## src/rtl/cpu_pkg.sv

```systemverilog
// Shared definitions for the multi-cycle core: opcodes, FSM states and
// instruction field positions.
package cpu_pkg;

  typedef logic [4:0] opcode_t;

  localparam opcode_t OP_NOP  = 5'd0;
  localparam opcode_t OP_ADD  = 5'd1;
  localparam opcode_t OP_SUB  = 5'd2;
  localparam opcode_t OP_AND  = 5'd3;
  localparam opcode_t OP_OR   = 5'd4;
  localparam opcode_t OP_XOR  = 5'd5;
  localparam opcode_t OP_SHL  = 5'd6;
  localparam opcode_t OP_SHR  = 5'd7;
  localparam opcode_t OP_LD   = 5'd8;
  localparam opcode_t OP_ST   = 5'd9;
  localparam opcode_t OP_BEQ  = 5'd10;
  localparam opcode_t OP_BNE  = 5'd11;
  localparam opcode_t OP_JMP  = 5'd12;
  localparam opcode_t OP_IN   = 5'd13;
  localparam opcode_t OP_OUT  = 5'd14;
  localparam opcode_t OP_HALT = 5'd15;

  typedef enum logic [2:0] {
    S_FETCH,
    S_DECODE,
    S_EXECUTE,
    S_MEM,
    S_HALT
  } state_t;

  localparam int OP_HI    = 31;
  localparam int OP_LO    = 27;
  localparam int DEST_LO  = 22;
  localparam int SRC1_LO  = 17;
  localparam int IMMF_BIT = 16;
  localparam int SRC2_LO  = 11;
  localparam int IMM_HI   = 15;
  localparam int IMM_LO   = 0;

  // ALU opcodes that write dest and update the flags (NOP excluded).
  function automatic logic is_alu_op(opcode_t op);
    return (op >= OP_ADD) && (op <= OP_SHR);
  endfunction

endpackage

```

## src/rtl/multicycle_cpu_core_if.sv

```systemverilog
// Data-memory request/ready bus between the core (master) and the data
// memory (slave).
interface multicycle_cpu_core_if #(
  parameter int DATA_W  = 16,
  parameter int DADDR_W = 8
) ();
  logic               dmem_req;
  logic               dmem_we;
  logic [DADDR_W-1:0] dmem_addr;
  logic [DATA_W-1:0]  dmem_wdata;
  logic [DATA_W-1:0]  dmem_rdata;
  logic               dmem_ready;

  modport master (
    output dmem_req, dmem_we, dmem_addr, dmem_wdata,
    input  dmem_rdata, dmem_ready
  );

  modport slave (
    input  dmem_req, dmem_we, dmem_addr, dmem_wdata,
    output dmem_rdata, dmem_ready
  );
endinterface

```

## src/rtl/cpu_alu.sv

```systemverilog
// Combinational ALU: add/sub with carry and signed overflow, logic ops and
// shifts, plus zero/sign of the result.
module cpu_alu
  import cpu_pkg::*;
#(
  parameter int DATA_W = 16
) (
  input  opcode_t           op,
  input  logic [DATA_W-1:0] a,
  input  logic [DATA_W-1:0] b,
  output logic [DATA_W-1:0] result,
  output logic              carry,
  output logic              zero,
  output logic              overflow,
  output logic              sign
);
  localparam int SH_W = $clog2(DATA_W);
  localparam int MSB  = DATA_W - 1;
  localparam logic [DATA_W:0] ONE = {{DATA_W{1'b0}}, 1'b1};

  logic [DATA_W:0] sum;
  logic [DATA_W:0] shl_ext;
  logic [SH_W-1:0] shamt;

  always_comb begin
    // NOTE: every variable gets a default before the case so no path can
    // leave one unassigned, which would otherwise infer a latch.
    shamt    = b[SH_W-1:0];
    sum      = '0;
    shl_ext  = '0;
    result   = '0;
    carry    = 1'b0;
    overflow = 1'b0;
    case (op)
      OP_ADD: begin
        sum      = {1'b0, a} + {1'b0, b};
        result   = sum[MSB:0];
        carry    = sum[DATA_W];
        overflow = (a[MSB] == b[MSB]) && (result[MSB] != a[MSB]);
      end
      OP_SUB: begin
        // carry is the raw carry-out of a + ~b + 1, so 0 signals a borrow
        sum      = {1'b0, a} + {1'b0, ~b} + ONE;
        result   = sum[MSB:0];
        carry    = sum[DATA_W];
        overflow = (a[MSB] != b[MSB]) && (result[MSB] != a[MSB]);
      end
      OP_AND: result = a & b;
      OP_OR:  result = a | b;
      OP_XOR: result = a ^ b;
      OP_SHL: begin
        shl_ext = {1'b0, a} << shamt;
        result  = shl_ext[MSB:0];
        carry   = shl_ext[DATA_W];
      end
      OP_SHR: result = a >> shamt;
      default: ;
    endcase
    zero = (result == '0);
    sign = result[MSB];
  end

endmodule

```

## src/rtl/multicycle_cpu_core.sv

```systemverilog
// Multi-cycle FETCH/DECODE/EXECUTE/MEM processor with register file, flags,
// branches, request/ready data memory access, I/O port and halt.
module multicycle_cpu_core
  import cpu_pkg::*;
#(
  parameter int DATA_W   = 16,
  parameter int NUM_REGS = 32,
  parameter int PC_W     = 8,
  parameter int DADDR_W  = 8
) (
  input  logic                  clk,
  input  logic                  reset,
  output logic [PC_W-1:0]       imem_addr,
  input  logic [31:0]           imem_rdata,
  multicycle_cpu_core_if.master dmem,
  input  logic [DATA_W-1:0]     in_data,
  output logic [DATA_W-1:0]     out_data,
  output logic                  out_valid,
  output logic [3:0]            flags,
  output logic                  halted,
  output logic                  illegal
);
  localparam int RIDX_W = $clog2(NUM_REGS);

  state_t            state_q, state_d;
  logic [PC_W-1:0]   pc_q, pc_inc, target;
  logic [31:0]       ir_q;
  logic [DATA_W-1:0] regs [NUM_REGS];

  opcode_t           op;
  logic [RIDX_W-1:0] dest_idx, src1_idx, src2_idx;
  logic signed [15:0] imm_s;
  logic [DATA_W-1:0] imm_ext, src1_val, src2_val, op_b, addr_sum;
  logic [DATA_W-1:0] alu_result, wb_data;
  logic              alu_carry, alu_zero, alu_ovf, alu_sign, wb_en;

  assign op       = ir_q[OP_HI:OP_LO];
  assign dest_idx = ir_q[DEST_LO +: RIDX_W];
  assign src1_idx = ir_q[SRC1_LO +: RIDX_W];
  assign src2_idx = ir_q[SRC2_LO +: RIDX_W];
  assign imm_s    = ir_q[IMM_HI:IMM_LO];
  assign imm_ext  = DATA_W'(imm_s);

  // Operands are read from IR while it is stable through EXECUTE and MEM.
  assign src1_val = (src1_idx == '0) ? '0 : regs[src1_idx];
  assign src2_val = (src2_idx == '0) ? '0 : regs[src2_idx];
  assign op_b     = ir_q[IMMF_BIT] ? imm_ext : src2_val;
  assign addr_sum = src1_val + imm_ext;
  assign pc_inc   = pc_q + PC_W'(1);
  assign target   = ir_q[PC_W-1:0];

  assign imem_addr     = pc_q;
  assign dmem.dmem_req = (state_q == S_MEM);
  assign halted        = (state_q == S_HALT);

  cpu_alu #(.DATA_W(DATA_W)) u_alu (
    .op       (op),
    .a        (src1_val),
    .b        (op_b),
    .result   (alu_result),
    .carry    (alu_carry),
    .zero     (alu_zero),
    .overflow (alu_ovf),
    .sign     (alu_sign)
  );

  always_ff @(posedge clk) begin
    // NOTE: sequential state uses <= so every register samples pre-edge values.
    if (!reset) state_q <= S_FETCH;
    else        state_q <= state_d;
  end

  always_comb begin
    state_d = state_q;
    case (state_q)
      S_FETCH:   state_d = S_DECODE;
      S_DECODE:  state_d = S_EXECUTE;
      S_EXECUTE: begin
        if (op[4] || op == OP_HALT)       state_d = S_HALT;
        else if (op == OP_LD || op == OP_ST) state_d = S_MEM;
        else                              state_d = S_FETCH;
      end
      S_MEM:     if (dmem.dmem_ready) state_d = S_FETCH;
      S_HALT:    state_d = S_HALT;
      default:   state_d = S_FETCH;
    endcase
  end

  always_comb begin
    wb_en   = 1'b0;
    wb_data = alu_result;
    if (state_q == S_EXECUTE && (is_alu_op(op) || op == OP_IN)) begin
      wb_en = 1'b1;
      if (op == OP_IN) wb_data = in_data;
    end else if (state_q == S_MEM && dmem.dmem_ready && !dmem.dmem_we) begin
      wb_en   = 1'b1;
      wb_data = dmem.dmem_rdata;
    end
  end

  always_ff @(posedge clk) begin
    if (!reset) begin
      pc_q            <= '0;
      ir_q            <= '0;
      flags           <= '0;
      out_data        <= '0;
      out_valid       <= 1'b0;
      illegal         <= 1'b0;
      dmem.dmem_we    <= 1'b0;
      dmem.dmem_addr  <= '0;
      dmem.dmem_wdata <= '0;
      // NOTE: the register file is cleared on reset, so it is built from
      // flops rather than a RAM macro.
      for (int i = 0; i < NUM_REGS; i++) regs[i] <= '0;
    end else begin
      out_valid <= 1'b0;
      if (wb_en && dest_idx != '0) regs[dest_idx] <= wb_data;
      case (state_q)
        S_DECODE: ir_q <= imem_rdata;
        S_EXECUTE: begin
          if (is_alu_op(op)) flags <= {alu_carry, alu_zero, alu_ovf, alu_sign};
          case (op)
            OP_LD, OP_ST: begin
              dmem.dmem_we    <= (op == OP_ST);
              dmem.dmem_addr  <= DADDR_W'(addr_sum);
              dmem.dmem_wdata <= src2_val;
            end
            OP_BEQ:  pc_q <= flags[2] ? target : pc_inc;
            OP_BNE:  pc_q <= flags[2] ? pc_inc : target;
            OP_JMP:  pc_q <= target;
            OP_OUT: begin
              out_data  <= src1_val;
              out_valid <= 1'b1;
              pc_q      <= pc_inc;
            end
            OP_HALT: ;
            OP_NOP:  pc_q <= pc_inc;
            default: begin
              if (op[4]) illegal <= 1'b1;
              else       pc_q <= pc_inc;
            end
          endcase
        end
        S_MEM: if (dmem.dmem_ready) pc_q <= pc_inc;
        default: ;
      endcase
    end
  end

endmodule

```

## src/flat_wrapper.sv

```systemverilog
// flat-port wrapper written by rule: the top's interface ports become plain ports
module multicycle_cpu_core_flat import cpu_pkg::*;
#(
  parameter int DATA_W   = 16,
  parameter int NUM_REGS = 32,
  parameter int PC_W     = 8,
  parameter int DADDR_W  = 8
)
  (clk, reset, imem_addr, imem_rdata, in_data, out_data, out_valid, flags, halted, illegal, dmem_dmem_req, dmem_dmem_we, dmem_dmem_addr, dmem_dmem_wdata, dmem_dmem_rdata, dmem_dmem_ready);
  multicycle_cpu_core_if #(.DATA_W(DATA_W), .DADDR_W(DADDR_W)) dmem_i ();
  input  logic clk;
  input  logic reset;
  output logic [PC_W-1:0] imem_addr;
  input  logic [31:0] imem_rdata;
  input  logic [DATA_W-1:0] in_data;
  output logic [DATA_W-1:0] out_data;
  output logic out_valid;
  output logic [3:0] flags;
  output logic halted;
  output logic illegal;
  output wire logic [$bits(dmem_i.dmem_req)-1:0] dmem_dmem_req;
  output wire logic [$bits(dmem_i.dmem_we)-1:0] dmem_dmem_we;
  output wire logic [$bits(dmem_i.dmem_addr)-1:0] dmem_dmem_addr;
  output wire logic [$bits(dmem_i.dmem_wdata)-1:0] dmem_dmem_wdata;
  input wire logic [$bits(dmem_i.dmem_rdata)-1:0] dmem_dmem_rdata;
  input wire logic [$bits(dmem_i.dmem_ready)-1:0] dmem_dmem_ready;
  assign dmem_dmem_req = dmem_i.dmem_req;
  assign dmem_dmem_we = dmem_i.dmem_we;
  assign dmem_dmem_addr = dmem_i.dmem_addr;
  assign dmem_dmem_wdata = dmem_i.dmem_wdata;
  assign dmem_i.dmem_rdata = dmem_dmem_rdata;
  assign dmem_i.dmem_ready = dmem_dmem_ready;
  multicycle_cpu_core #(.DATA_W(DATA_W), .NUM_REGS(NUM_REGS), .PC_W(PC_W), .DADDR_W(DADDR_W)) u_core (.clk(clk), .reset(reset), .imem_addr(imem_addr), .imem_rdata(imem_rdata), .dmem(dmem_i), .in_data(in_data), .out_data(out_data), .out_valid(out_valid), .flags(flags), .halted(halted), .illegal(illegal));
endmodule
```

## config.mk

```make
export PLATFORM = ihp-sg13g2
export DESIGN_NAME = multicycle_cpu_core_flat
export DESIGN_NICKNAME = d
export VERILOG_FILES = /design/src/rtl/cpu_pkg.sv /design/src/rtl/multicycle_cpu_core_if.sv /design/src/rtl/cpu_alu.sv /design/src/rtl/multicycle_cpu_core.sv /design/src/flat_wrapper.sv
export SDC_FILE = /design/constraint.sdc
export NUM_CORES = 1
export LEC_CHECK = 0
export ABC_AREA = 1
export BUFFER_PORTS_ARGS = -buffer_cell sg13g2_buf_2
export CAP_MARGIN = 25
export CORE_MARGIN = 20
export CORE_UTILIZATION = 50
export CTS_CLUSTER_DIAMETER = 100
export DETAILED_ROUTE_END_ITERATION = 12
export PLACE_DENSITY = 0.74
export SETUP_SLACK_MARGIN = 0.02
export SYNTH_ARGS = -nofsm -noshare
export SYNTH_HDL_FRONTEND = slang
export SYNTH_HIERARCHICAL = 1
export SYNTH_SLANG_ARGS = --single-unit
```

## constraint.sdc

```tcl
create_clock -name clk -period 8.65 [get_ports clk]
set_input_delay 1.73 -clock clk [delete_from_list [all_inputs] [get_ports clk]]
set_output_delay 1.73 -clock clk [all_outputs]
set_load 0.02 [all_outputs]
```

## ihp-sg13g2_excerpts/config.mk

```make
# Some lines of ihp-sg13g2/config.mk
# A value set with ?= is a default, which the design's own settings replace.
export DONT_USE_CELLS += \
sg13g2_lgcp_1 \
sg13g2_sighold \
sg13g2_slgcp_1 \
sg13g2_dfrbp_2
export MIN_ROUTING_LAYER    ?= Metal2
export MAX_ROUTING_LAYER    ?= Metal5
```

## ihp-sg13g2_excerpts/tech.lef

```lef
# Some lines of ihp-sg13g2/lef/sg13g2_tech.lef
LAYER Metal1
  TYPE ROUTING ;
  DIRECTION HORIZONTAL ;
  PITCH 0.42 ;
  WIDTH 0.16 ;
END Metal1
LAYER Metal2
  TYPE ROUTING ;
  DIRECTION VERTICAL ;
  PITCH 0.48 ;
  WIDTH 0.20 ;
END Metal2
LAYER Metal3
  TYPE ROUTING ;
  DIRECTION HORIZONTAL ;
  PITCH 0.42 ;
  WIDTH 0.20 ;
END Metal3
LAYER Metal4
  TYPE ROUTING ;
  DIRECTION VERTICAL ;
  PITCH 0.48 ;
  WIDTH 0.20 ;
END Metal4
LAYER Metal5
  TYPE ROUTING ;
  DIRECTION HORIZONTAL ;
  PITCH 0.42 ;
  WIDTH 0.20 ;
END Metal5
# Some lines of ihp-sg13g2/lef/sg13g2_stdcell.lef
SITE CoreSite
  CLASS CORE ;
  SIZE 0.48 BY 3.78 ;
END CoreSite
```

## ihp-sg13g2_excerpts/setRC.tcl

```tcl
# Some lines of ihp-sg13g2/setRC.tcl
# kohm/um and pF/um, for estimates until the routed wires are extracted.
set_layer_rc -layer Metal2 -resistance 2.53519E-03 -capacitance 1.69121E-04
set_layer_rc -layer Metal3 -resistance 1.54329E-03 -capacitance 1.82832E-04
set_layer_rc -layer Metal4 -resistance 6.31424E-04 -capacitance 1.66454E-04
set_layer_rc -layer Metal5 -resistance 6.84051E-04 -capacitance 8.57431E-05
set_wire_rc -signal -resistance 2.07259E-03 -capacitance 1.73072E-04
set_wire_rc -clock -resistance 2.48603E-03 -capacitance 1.44812E-04
```

## ihp-sg13g2_excerpts/cells.lib

```liberty
/* An excerpt, not the whole library; the values are those that the flow read. It holds, for a
   selection of cell families, the type with the most instances after synthesis of run 1. It also
   covers part of the worst setup path after layout of run 1. Delay tables are given for some arcs
   of that path. Of an arc's conditions, only those that set its delay on the path are kept.
   Everything else is left out. */
/* ihp-sg13g2/lib/sg13g2_stdcell_typ_1p20V_25C.lib */
library (sg13g2_stdcell_typ_1p20V_25C) {
  delay_model : table_lookup;
  capacitive_load_unit (1,pf);
  leakage_power_unit : "1pW";
  time_unit : "1ns";
  voltage_unit : "1V";
  input_threshold_pct_fall : 50;
  input_threshold_pct_rise : 50;
  nom_temperature : 25;
  nom_voltage : 1.2;
  output_threshold_pct_fall : 50;
  output_threshold_pct_rise : 50;
  slew_lower_threshold_pct_fall : 20;
  slew_lower_threshold_pct_rise : 20;
  slew_upper_threshold_pct_fall : 80;
  slew_upper_threshold_pct_rise : 80;
  operating_conditions (sg13g2_stdcell_typ_1p20V_25C) {
    process : 1;
    temperature : 25;
    voltage : 1.2;
  }
  lu_table_template (TIMING_DELAY_7x7ds1) {
    variable_1 : input_net_transition;
    variable_2 : total_output_net_capacitance;
  }
  cell (sg13g2_a221oi_1) {
    area : 14.5152;
    pin (Y) {
      direction : "output";
      function : "!((A1*A2)+(B1*B2)+C1)";
      timing () {
        related_pin : "C1";
        timing_sense : negative_unate;
        timing_type : combinational;
        when : "(!A1 * !A2 * B1 * !B2)";
        cell_rise (TIMING_DELAY_7x7ds1) {
          index_1 ("0.0186, 0.0966, 0.174, 0.3294, 0.6408, 1.263, 2.5074");
          index_2 ("0.001, 0.0234, 0.039, 0.0648, 0.108, 0.18, 0.3");
          values ( \
            "0.0608354, 0.227885, 0.341697, 0.529318, 0.843513, 1.36626, 2.23792", \
            "0.0892334, 0.26018, 0.37449, 0.563122, 0.87719, 1.40026, 2.27207", \
            "0.109292, 0.292247, 0.406441, 0.594483, 0.909389, 1.43285, 2.30499", \
            "0.137198, 0.353747, 0.473468, 0.66322, 0.977477, 1.50082, 2.3732", \
            "0.175883, 0.451569, 0.591102, 0.796462, 1.11776, 1.64131, 2.51338", \
            "0.228116, 0.588272, 0.763505, 1.01112, 1.37087, 1.91693, 2.78838", \
            "0.29925, 0.771963, 1.00366, 1.3207, 1.76815, 2.39893, 3.33436" \
          );
        }
      }
    }
    pin (A1) {
      direction : "input";
      capacitance : 0.00296655;
    }
    pin (A2) {
      direction : "input";
      capacitance : 0.00300247;
    }
    pin (B1) {
      direction : "input";
      capacitance : 0.00292453;
    }
    pin (B2) {
      direction : "input";
      capacitance : 0.00302059;
    }
    pin (C1) {
      direction : "input";
      capacitance : 0.0028559;
    }
  }
  cell (sg13g2_dfrbpq_1) {
    area : 48.9888;
    cell_leakage_power : 510.516;
    pin (Q) {
      direction : "output";
      function : "IQ";
      timing () {
        related_pin : "CLK";
        timing_sense : non_unate;
        timing_type : rising_edge;
        cell_rise (TIMING_DELAY_7x7ds1) {
          index_1 ("0.0186, 0.0966, 0.174, 0.3294, 0.6408, 1.263, 2.5074");
          index_2 ("0.001, 0.0234, 0.039, 0.0648, 0.108, 0.18, 0.3");
          values ( \
            "0.156312, 0.221556, 0.264872, 0.336742, 0.456284, 0.655461, 0.98727", \
            "0.193883, 0.259702, 0.303134, 0.374646, 0.494267, 0.693571, 1.02603", \
            "0.219552, 0.28525, 0.328671, 0.400172, 0.519756, 0.718981, 1.05283", \
            "0.258003, 0.323679, 0.367198, 0.438686, 0.558207, 0.75734, 1.0894", \
            "0.313349, 0.378983, 0.422406, 0.494019, 0.613563, 0.812697, 1.14462", \
            "0.389671, 0.455303, 0.498808, 0.570266, 0.689911, 0.889149, 1.22102", \
            "0.492522, 0.55849, 0.601935, 0.673454, 0.793027, 0.992345, 1.32417" \
          );
        }
      }
    }
    pin (CLK) {
      direction : "input";
      capacitance : 0.00276968;
    }
    pin (D) {
      direction : "input";
      capacitance : 0.00141962;
    }
    pin (RESET_B) {
      direction : "input";
      capacitance : 0.00508666;
    }
    ff (IQ,IQN) {
      clear : "RESET_B'";
      clocked_on : "CLK";
      next_state : "D";
    }
  }
  cell (sg13g2_nand2_1) {
    area : 7.2576;
    cell_leakage_power : 81.2456;
    pin (Y) {
      direction : "output";
      function : "!(A*B)";
    }
    pin (A) {
      direction : "input";
      capacitance : 0.00288593;
    }
    pin (B) {
      direction : "input";
      capacitance : 0.00297812;
    }
  }
  cell (sg13g2_nand3_1) {
    area : 9.072;
    pin (Y) {
      direction : "output";
      function : "!(A*B*C)";
      timing () {
        related_pin : "B";
        timing_sense : negative_unate;
        timing_type : combinational;
        cell_fall (TIMING_DELAY_7x7ds1) {
          index_1 ("0.0186, 0.0966, 0.174, 0.3294, 0.6408, 1.263, 2.5074");
          index_2 ("0.001, 0.0234, 0.039, 0.0648, 0.108, 0.18, 0.3");
          values ( \
            "0.0533148, 0.188643, 0.281644, 0.435409, 0.692412, 1.12095, 1.83511", \
            "0.0793009, 0.223065, 0.316535, 0.470481, 0.727995, 1.15692, 1.87092", \
            "0.0964369, 0.254611, 0.349713, 0.504202, 0.761771, 1.19054, 1.9057", \
            "0.119542, 0.308527, 0.411013, 0.569884, 0.82877, 1.25777, 1.97299", \
            "0.151558, 0.395689, 0.514605, 0.689952, 0.960926, 1.39386, 2.10871", \
            "0.19783, 0.52577, 0.675432, 0.886294, 1.19177, 1.65365, 2.38264", \
            "0.268195, 0.709684, 0.911292, 1.18024, 1.55747, 2.09096, 2.88425" \
          );
        }
      }
    }
    pin (A) {
      direction : "input";
      capacitance : 0.00287977;
    }
    pin (B) {
      direction : "input";
      capacitance : 0.00300949;
    }
    pin (C) {
      direction : "input";
      capacitance : 0.00297917;
    }
  }
  cell (sg13g2_o21ai_1) {
    area : 9.072;
    cell_leakage_power : 126.64;
    pin (Y) {
      direction : "output";
      function : "!((A1+A2)*B1)";
    }
    pin (A1) {
      direction : "input";
      capacitance : 0.00337155;
    }
    pin (A2) {
      direction : "input";
      capacitance : 0.0033406;
    }
    pin (B1) {
      direction : "input";
      capacitance : 0.00320963;
    }
  }
}
```

# Cells and area after synthesis of run 1, for the excerpt's cell types
# synth_cells_by_type
lib_cell	count	total_area_um2
o21ai_1	971	8808.9
nand2_1	853	6190.7
dfrbpq_1	596	29197.3
nand3_1	421	3819.3
a221oi_1	82	1190.2
other types (32)	2043	18688.8
all cells	4966	67895.3

# Worst setup path after layout of run 1, arc by arc
# Extracted parasitics: loads include the wires, and delays are computed at the effective capacitance, not at the whole load.
# layout_launch
path_type	flip-flop to flip-flop
launch_clock_arrival_ns	0.3423
# layout_arcs
lib_cell	pins	edges	input_wire_delay_ns	input_transition_ns	load_pF	arc_delay_ns	t_out_ns
dfrbpq_1	CLK->Q	rise->rise	0.0000	0.0246	0.0152	0.2005	0.5427
buf_1	A->X	rise->rise	0.0002	0.0700	0.0322	0.1622	0.7050
buf_1	A->X	rise->rise	0.0004	0.1371	0.0316	0.1832	0.8887
buf_1	A->X	rise->rise	0.0005	0.1350	0.0497	0.2325	1.1217
buf_1	A->X	rise->rise	0.0013	0.2070	0.0365	0.2138	1.3368
buf_1	A->X	rise->rise	0.0004	0.1547	0.0248	0.1689	1.5062
buf_1	A->X	rise->rise	0.0004	0.1077	0.0328	0.1784	1.6850
nand2b_1	B->Y	rise->fall	0.0001	0.1396	0.0036	0.0827	1.7678
nand3_1	B->Y	fall->rise	0.0000	0.0477	0.0037	0.0482	1.8160
nand3_1	C->Y	rise->fall	0.0000	0.0534	0.0132	0.1436	1.9597
nand3_1	B->Y	fall->rise	0.0003	0.1565	0.0157	0.1306	2.0905
nand3_1	B->Y	rise->fall	0.0004	0.1074	0.0150	0.1728	2.2637
[11 not listed]	--	--	--	--	--	--	--
nand3_1	A->Y	rise->fall	0.0001	0.0833	0.0077	0.1084	3.6142
nand3_1	A->Y	fall->rise	0.0001	0.0923	0.0139	0.0950	3.7094
nand3_1	A->Y	rise->fall	0.0002	0.0878	0.0116	0.1358	3.8453
nand2_2	A->Y	fall->rise	0.0002	0.1252	0.0075	0.0563	3.9018
nand3_1	A->Y	rise->fall	0.0000	0.0441	0.0126	0.1249	4.0267
nand2_1	A->Y	fall->rise	0.0001	0.1340	0.0046	0.0642	4.0910
o21ai_1	A2->Y	rise->fall	0.0000	0.0590	0.0068	0.0776	4.1685
nand2b_2	A_N->Y	fall->fall	0.0001	0.0665	0.0071	0.1215	4.2902
nor2b_1	B_N->Y	fall->fall	0.0000	0.0383	0.0036	0.0737	4.3639
a221oi_1	C1->Y	fall->rise	0.0000	0.0434	0.1179	0.9177	5.2816
buf_1	A->X	rise->rise	0.0088	1.4953	0.0664	0.4492	5.7396
o21ai_1	A1->Y	rise->fall	0.0044	0.2799	0.0033	0.1186	5.8626
# layout_path_end
arrival_time_ns	5.8626
required_ns	8.8613
setup_slack_ns	2.9987

==> impl_metrics.py, run 1 <==
metrics = {
    "clocking": {
        "cts_post_setup_buffers_inserted": 0,
        "cts_hold_buf": 0,
        "clk_path_buf_depth": 3,
        "cts.reportedPaths.clkPinSlew_ps": 20,
        "tritoncts": "built",
        "insertion_delay_to_the_later_sink_of_the_worst_skew_pair_ps": 350,
        "tritoncts_num_sinks": 596,
        "post_cts_resize_count": 0,
        "ctsRootBufferMaster": "buf_16",
        "ctsHtreeMaxLevel": 4,
        "cts_made_buffers": 92,
    },
    "yosys": {
        "synthMuxAreaShare_pct": 0.241,
        "yosysSeqAreaShare_pct": 43.0,
        "synth_top_flop_cell": "dfrbpq_1",
        "ys_warn_count": 5,
        "synthSimpleGateAreaFrac_pct": 21.4,
        "synthXorXnorAreaFrac_pct": 0.406,
        "synth.top_cells.by_area": "dfrbpq_1, o21ai_1, nand2_1, a21oi_1, nand3_1",
        "synth_seq_cells": 596,
        "synth_largest_type_area_fraction_pct": 43.0,
        "dominant_combinational_cell_family_by_area_after_synthesis": "compound AO/OA/AOI/OAI gates",
        "yosysMostFrequentCell": "o21ai_1",
        "netlist_instances": 4966,
        "netlist_area_mm2": 0.0679,
        "syn-mean-instance-area_um2": 13.7,
        "synth_compound_gate_area_share_pct": 23.0,
        "synth_largest_area_cell": "dfrbpq_1",
        "yosys_cell_types": 37,
        "synth_commonest_cells": "o21ai_1, nand2_1, dfrbpq_1, a21oi_1, nand3_1",
    },
    "detailed_routing": {
        "route.detailed.vias_per_inst": 6.71,
        "final_antenna_net_count": 0,
        "first_pass_iters": 5,
        "drt_first_iter_violations": 3626,
        "route.detailed.drc": 0,
        "detailroute.via_count": 39300,
        "detail_route.wl_per_cell_um": 33.6,
        "postRouteWirelength_um": 197000,
    },
    "worst_setup_path": {
        "critPathLaunchType": "register",
        "rrSetupSlack_ps": 3000,
        "critical_path.most_common_cell": "nand3_1",
        "worstPathMaxFanout": 8,
        "critPathCaptureType": "register",
        "timing.reg2reg.worst_path_depth": 34,
        "critical-path-slowest-cell": "a221oi_1",
        "cp_data_required_time_ps": 8860,
        "worst_ep_arrival_time_ps": 5860,
        "regToRegEndpoint": "u_core/regs[26][11]",
        "maximum_cell_stage_delay_along_the_critical_path_ps": 920,
        "worstSetupPathType": "register to register",
    },
    "layout": {
        "num-fill-cells": 7555,
        "area_delta_synth_final_pct": 12.1,
        "layout.nets": 5918,
        "post_route_cells_drive_above_1_share_pct": 5.45,
        "insertedDiodeCount": 0,
    },
    "timing": {
        "grt_setup_unrepaired": "false",
        "timing.clock.skew_ps": 19.2,
        "fanout_violations": 1,
        "final.min_clock_period_ps": 5650,
        "slew_violations": 0,
        "min_period_over_period_pct": 65.3,
        "achievable-frequency_ghz": 0.177,
        "fin_setup_tns_ps": 0,
        "setup_viol_count_final": 0,
        "finalHoldWorstSlack_ps": 286,
        "final_hold_viol_count": 0,
        "max_slew_margin_pct": 40.4,
        "tightestPinTransition_ps": 1500,
    },
    "pwr": {
        "leakage_nw": 3920,
        "power.ir.vdd_worst_uv": 5540,
        "cellPowerDensity_mw_per_mm2": 106,
    },
    "die": {
        "die_h_um": 409,
        "total_die_area_mm2": 0.167,
        "die_width_um": 409,
        "core_mm2": 0.134,
        "io_pins": 124,
        "placementRows": 96,
        "initial_utilization_pct": 50.8,
        "number_of_tap_cells_added_at_floorplan": 0,
    },
    "flow_run": {
        "maxCapViolCount": 0,
    },
    "placed_design": {
        "gp_congestion": 0.594,
        "dp_hpwl_um": 156000,
        "port-buffer-count": 123,
    },
    "grt": {
        "grt_pass1_wl_um": 285000,
        "grt_start_max_net_pins": 17,
        "grt_use_total_pct": 14.9,
        "initial_antenna_violation_count": 0,
        "globalRoute.totalOverflow": 0,
        "number_of_global_route_vias_before_repair": 36900,
    },
    "outcome": {
        "violated_checks": "fanout limit",
        "outcome": "complete, but fails checks",
    },
    "min_path": {
        "worst_hold_startpoint": "u_core/regs[30][0]",
        "timing.hold.worst_endpoint": "u_core/regs[30][0]",
        "tightest_hold_check_type": "register to register",
        "whs_path_depth": 2,
    },
}
## report_power, final
part / switching (W) / total (W) / internal [W]
Clock: 0.000864 / 0.00250 / 0.00163
Sequential: 0.0000297 / 0.00381 / 0.00378
Combinational: 0.00131 / 0.00175 / 0.000443
Total: 0.00220 / 0.00806 / 0.00585
## per-stage QoR
step / cell area (µm²) / std cells / power, W / worst slack [ps] / utilization [%]
final: 76100 / 5857 / 0.00806 / 3000 / 57.0
after global placement: 71700 / 5757 / 0.00550 / 3330 / 53.7
after floorplan: 72200 / 5561 / 0.00499 / 5100 / -
after global routing: 76100 / 5857 / 0.00828 / 2620 / 57.0
after CTS: 76100 / 5857 / 0.00798 / 3190 / 57.0
after detailed placement: 71700 / 5757 / 0.00551 / 3220 / 53.7
## worst max path at each step
stage              from                   to  slack [ps]  cells past startpoint
2_1_floorplan  register   u_core/regs[7][15]        5100                     42
3_3_place_gp   register  u_core/regs[30][11]        3330                     39
3_5_place_dp   register  u_core/regs[26][11]        3220                     40
4_1_cts        register  u_core/regs[26][11]        3190                     40
5_1_grt        register  u_core/regs[14][15]        2620                     49
6_report       register  u_core/regs[26][11]        3000                     34
## sequential cells by signal (all words and copies together), names as in the netlist, named ones only
signal / count
u_core/dmem.dmem_addr: 8
u_core/illegal: 1
u_core/dmem.dmem_we: 1
u_core/ir_q: 32
u_core/imem_addr: 8
u_core/out_valid: 1
u_core/out_data: 16
u_core/state_q: 3
u_core/flags: 4
u_core/regs: 496
u_core/dmem.dmem_wdata: 16
## metal layers
metal	wire length, µm	GRT usage, %	share of wire [%]	up-vias
Metal4	21500	1.70	11	142
Metal3	89000	24.5	45	2616
Metal1	-	-	-	18300
Metal2	84100	34.2	43	18200
Metal5	2020	0.290	1.0	-
## cell type report
cell class | count | area, µm² | area share, %
Multi-Input combinational cell | 3457 | 30600 | 40.2
Sequential cell | 596 | 29200 | 38.4
Timing Repair Buffer | 679 | 5150 | 6.77
Clock buffer | 97 | 4400 | 5.78
Tie cell | 596 | 4330 | 5.68
Inverter | 429 | 2430 | 3.19
Clock inverter | 3 | 18.1 | 0.0238
## layout by cell type (no fill, tap or decap), drive strengths merged, types with 11 or more instances in the layout
master    n
a21o     11
a21oi   559
a221oi   82
a22oi    36
buf     776
dfrbpq  596
inv     432
nand2   900
nand2b  121
nand3   421
nand3b   23
nand4    17
nor2    190
nor2b    31
nor3     45
o21ai   971
tiehi   596
xnor2    18
## critical path, delay by kind of cell (launching register included)
| family | cells | cell delay [ps] |
|---|---|---|
| DFF | 1 | 200 |
| xor gates and xnor gates | 1 | 290 |
| and+or+nand+nor | 22 | 2040 |
| AOI/OAI and AO/OA | 4 | 1380 |
| buffers and inverters | 7 | 1580 |
## cells by family after synthesis
| family | after synthesis |
|---|---|
| xor+xnor | 19 |
| buf+inv | 912 |
| mux | 9 |
| flops | 596 |
| simple gates | 1770 |
| other cells | 1 |
| compound gates | 1659 |
(Power assumes the default switching activity.)
==> inputs of run 2 (changes only) <==
--- a/config.mk
+++ b/config.mk
@@ -5,7 +5,7 @@
 export SDC_FILE = /design/constraint.sdc
 export NUM_CORES = 1
 export LEC_CHECK = 0
-export ABC_AREA = 1
+export ABC_AREA = 0
 export BUFFER_PORTS_ARGS = -buffer_cell sg13g2_buf_2
 export CAP_MARGIN = 25
 export CORE_MARGIN = 20
==> constraint.sdc (replaced) <==
create_clock -name clk -period 5.3 [get_ports clk]
set_input_delay 1.06 -clock clk [delete_from_list [all_inputs] [get_ports clk]]
set_output_delay 1.06 -clock clk [all_outputs]
set_load 0.02 [all_outputs]
==> impl_metrics.py, run 2 <==
metrics = {
    "outcome": {
        "outcome": "complete, but fails checks",
        "violated_checks": "fanout limit",
    },
    "layout": {
        "post_route_cells_drive_above_1_share_pct": 6.57,
        "layout.nets": 4659,
        "most-common-layout-cells": "mux2_1, dfrbpq_1, tiehi, and2_1, buf_1",
        "insertedDiodeCount": 0,
        "area_delta_synth_final_pct": 12.5,
        "largest_registers": "u_core/regs (496), u_core/ir_q (32)",
        "most_flop_heavy_register": "u_core/regs",
        "number_of_flip_flops_under_the_largest_register_name": 496,
        "post_route_cell_area_mm2": 0.0809,
        "layout.cells.most_common": "mux2_1",
    },
    "yosys": {
        "synthXorXnorAreaFrac_pct": 0.565,
        "synth_top_flop_cell": "dfrbpq_1",
        "ys_warn_count": 5,
        "synth_seq_cells": 596,
        "yosysMostFrequentCell": "mux2_1",
        "netlist_area_mm2": 0.0719,
        "yosysSeqAreaShare_pct": 40.6,
        "synth_largest_type_area_fraction_pct": 40.6,
        "synthMuxAreaShare_pct": 30.5,
        "yosys_cell_types": 42,
        "synth.top_cells.by_area": "dfrbpq_1, mux2_1, mux4_1, and2_1, buf_1",
        "synth_compound_gate_area_share_pct": 6.06,
        "dominant_combinational_cell_family_by_area_after_synthesis": "multiplexers",
        "netlist_instances": 3715,
        "synth_largest_area_cell": "dfrbpq_1",
        "synth_commonest_cells": "mux2_1, dfrbpq_1, and2_1, buf_1, mux4_1",
        "syn-mean-instance-area_um2": 19.4,
        "synthSimpleGateAreaFrac_pct": 15.0,
    },
    "timing": {
        "grt_setup_unrepaired": "false",
        "achievable-frequency_ghz": 0.208,
        "tightestPinTransition_ps": 864,
        "fin_setup_tns_ps": 0,
        "setup_viol_count_final": 0,
        "min_period_over_period_pct": 90.5,
        "fanout_violations": 1,
        "max_slew_margin_pct": 65.5,
        "finalHoldWorstSlack_ps": 286,
        "final_hold_viol_count": 0,
        "slew_violations": 0,
        "timing.clock.skew_ps": 19.4,
        "final.min_clock_period_ps": 4800,
    },
    "pwr": {
        "cellPowerDensity_mw_per_mm2": 141,
        "pwr-share-comb_pct": 9.9,
        "power.switching_fraction_pct": 17.7,
        "p_int_w": 0.00938,
        "clock_power_share_pct": 36.0,
        "net-switching-power_w": 0.00201,
        "power.ir.vdd_worst_uv": 2220,
        "leakage_nw": 4280,
        "seqPwrFrac_pct": 54.0,
    },
    "die": {
        "placementRows": 99,
        "total_die_area_mm2": 0.176,
        "initial_utilization_pct": 50.7,
        "io_pins": 124,
        "die_h_um": 419,
        "core_mm2": 0.142,
        "number_of_tap_cells_added_at_floorplan": 0,
        "die_width_um": 419,
    },
    "placed_design": {
        "gp_congestion": 0.586,
        "cell_area_placed_mm2": 0.0764,
        "port-buffer-count": 123,
        "dp_hpwl_um": 129000,
    },
    "grt": {
        "initial_antenna_violation_count": 0,
        "number_of_global_route_vias_before_repair": 30900,
        "grt_pass1_wl_um": 244000,
        "grt_use_total_pct": 12.0,
        "grt_start_max_net_pins": 17,
        "globalRoute.totalOverflow": 0,
    },
    "clocking": {
        "ctsRootBufferMaster": "buf_16",
        "cts_hold_buf": 0,
        "tritoncts": "built",
        "tritoncts_num_sinks": 596,
        "cts_made_buffers": 93,
        "insertion_delay_to_the_later_sink_of_the_worst_skew_pair_ps": 350,
        "ctsHtreeMaxLevel": 4,
        "post_cts_resize_count": 0,
        "cts.reportedPaths.clkPinSlew_ps": 30,
        "clk_path_buf_depth": 3,
        "cts_post_setup_buffers_inserted": 0,
    },
    "worst_setup_path": {
        "worst_ep_arrival_time_ps": 5020,
        "critPathCaptureType": "register",
        "cp_data_required_time_ps": 5520,
        "critPathLaunchType": "register",
        "worstSetupPathType": "register to register",
        "worstPathMaxFanout": 8,
    },
    "detailed_routing": {
        "route.detailed.drc": 0,
        "first_pass_iters": 5,
        "detailroute.via_count": 31100,
        "route.detailed.vias_per_inst": 6.77,
        "final_antenna_net_count": 0,
        "detail_route.wl_per_cell_um": 36.3,
        "drt_first_iter_violations": 2394,
        "postRouteWirelength_um": 167000,
    },
    "min_path": {
        "tightest_hold_check_type": "register to register",
        "worst_hold_startpoint": "u_core/illegal",
    },
    "flow_run": {
        "maxCapViolCount": 0,
    },
}
[run 2: cell count changes in the layout (fill, tap and decap cells not counted), moves of 48 or more]
cell,delta
a21oi_1,-399
a221oi_1,-48
and2_1,+542
buf_1,-98
inv_1,-304
mux2_1,+614
mux4_1,+278
nand2_1,-708
nand2b_1,-51
nand3_1,-350
o21ai_1,-823
[run 2: layout make-up]
class	instances	area, µm²
clock buffer	99	4470
inverter	113	619
sequential	596	29200
fill	7246	60900
tie	596	4330
multi-input combinational	2570	37400
clock inverter	1	10.9
timing repair buffer	622	4820
[run 2: power by group through the flow]
stage               Combinational [W]  Sequential, W  Clock [W]
global route                  0.00119        0.00616    0.00426
global placement              0.00110        0.00621          0
floorplan                    0.000889        0.00619          0
detailed placement            0.00110        0.00621          0
finish                        0.00113        0.00616    0.00411
CTS                           0.00111        0.00616    0.00410
[run 2: metal layers]
metal / global-route usage [%] / up-vias / wire (µm)
Metal1: - / 15100 / -
Metal2: 29.3 / 14700 / 83100
Metal3: 18.7 / 1358 / 72600
Metal4: 1.01 / 23 / 11100
Metal5: 0 / - / 120
[run 2: path summary, 6_finish.rpt]
path              depth (start not counted)                  end  slack [ps]
setup / recovery                         25  u_core/regs[25][15]         500
hold / removal                            2       u_core/illegal         290
setup reg to reg                         25  u_core/regs[25][15]         500
hold reg to reg                           2       u_core/illegal         290
[run 2: through the flow]
stage,util [%],setup slack (ps),total power [W],cells
floorplan,-,1480,0.00708,4310
global placement,53.9,764,0.00730,4497
detailed placement,53.9,640,0.00731,4497
CTS,57.0,604,0.0114,4597
global route,57.0,154,0.0116,4597
finish,57.0,502,0.0114,4597
[run 2: logic make-up after synthesis]
group / after synthesis
AO/OA/AOI/OAI: 434
AND/OR/NAND/NOR: 1207
multiplexers: 901
buffers and inverters: 548
flip-flops: 596
other: 1
XOR/XNOR: 28
[run 2: worst max-delay path: stages, from the launching register on]
cell	delay (ps)
dfrbpq_1	250
buf_1	240
buf_1	220
buf_1	300
mux4_1	200
nor2_1	90
or3_1	150
nand4_1	260
nand2_1	210
inv_1	190
buf_1	190
or2_1	150
a21oi_1	120
a21oi_1	160
nand3_1	140
a22oi_1	150
nor4_2	260
o21ai_1	140
a221oi_1	170
o21ai_1	100
nand4_1	100
nor2_1	60
a221oi_1	250
buf_2	240
buf_1	180
mux2_1	140
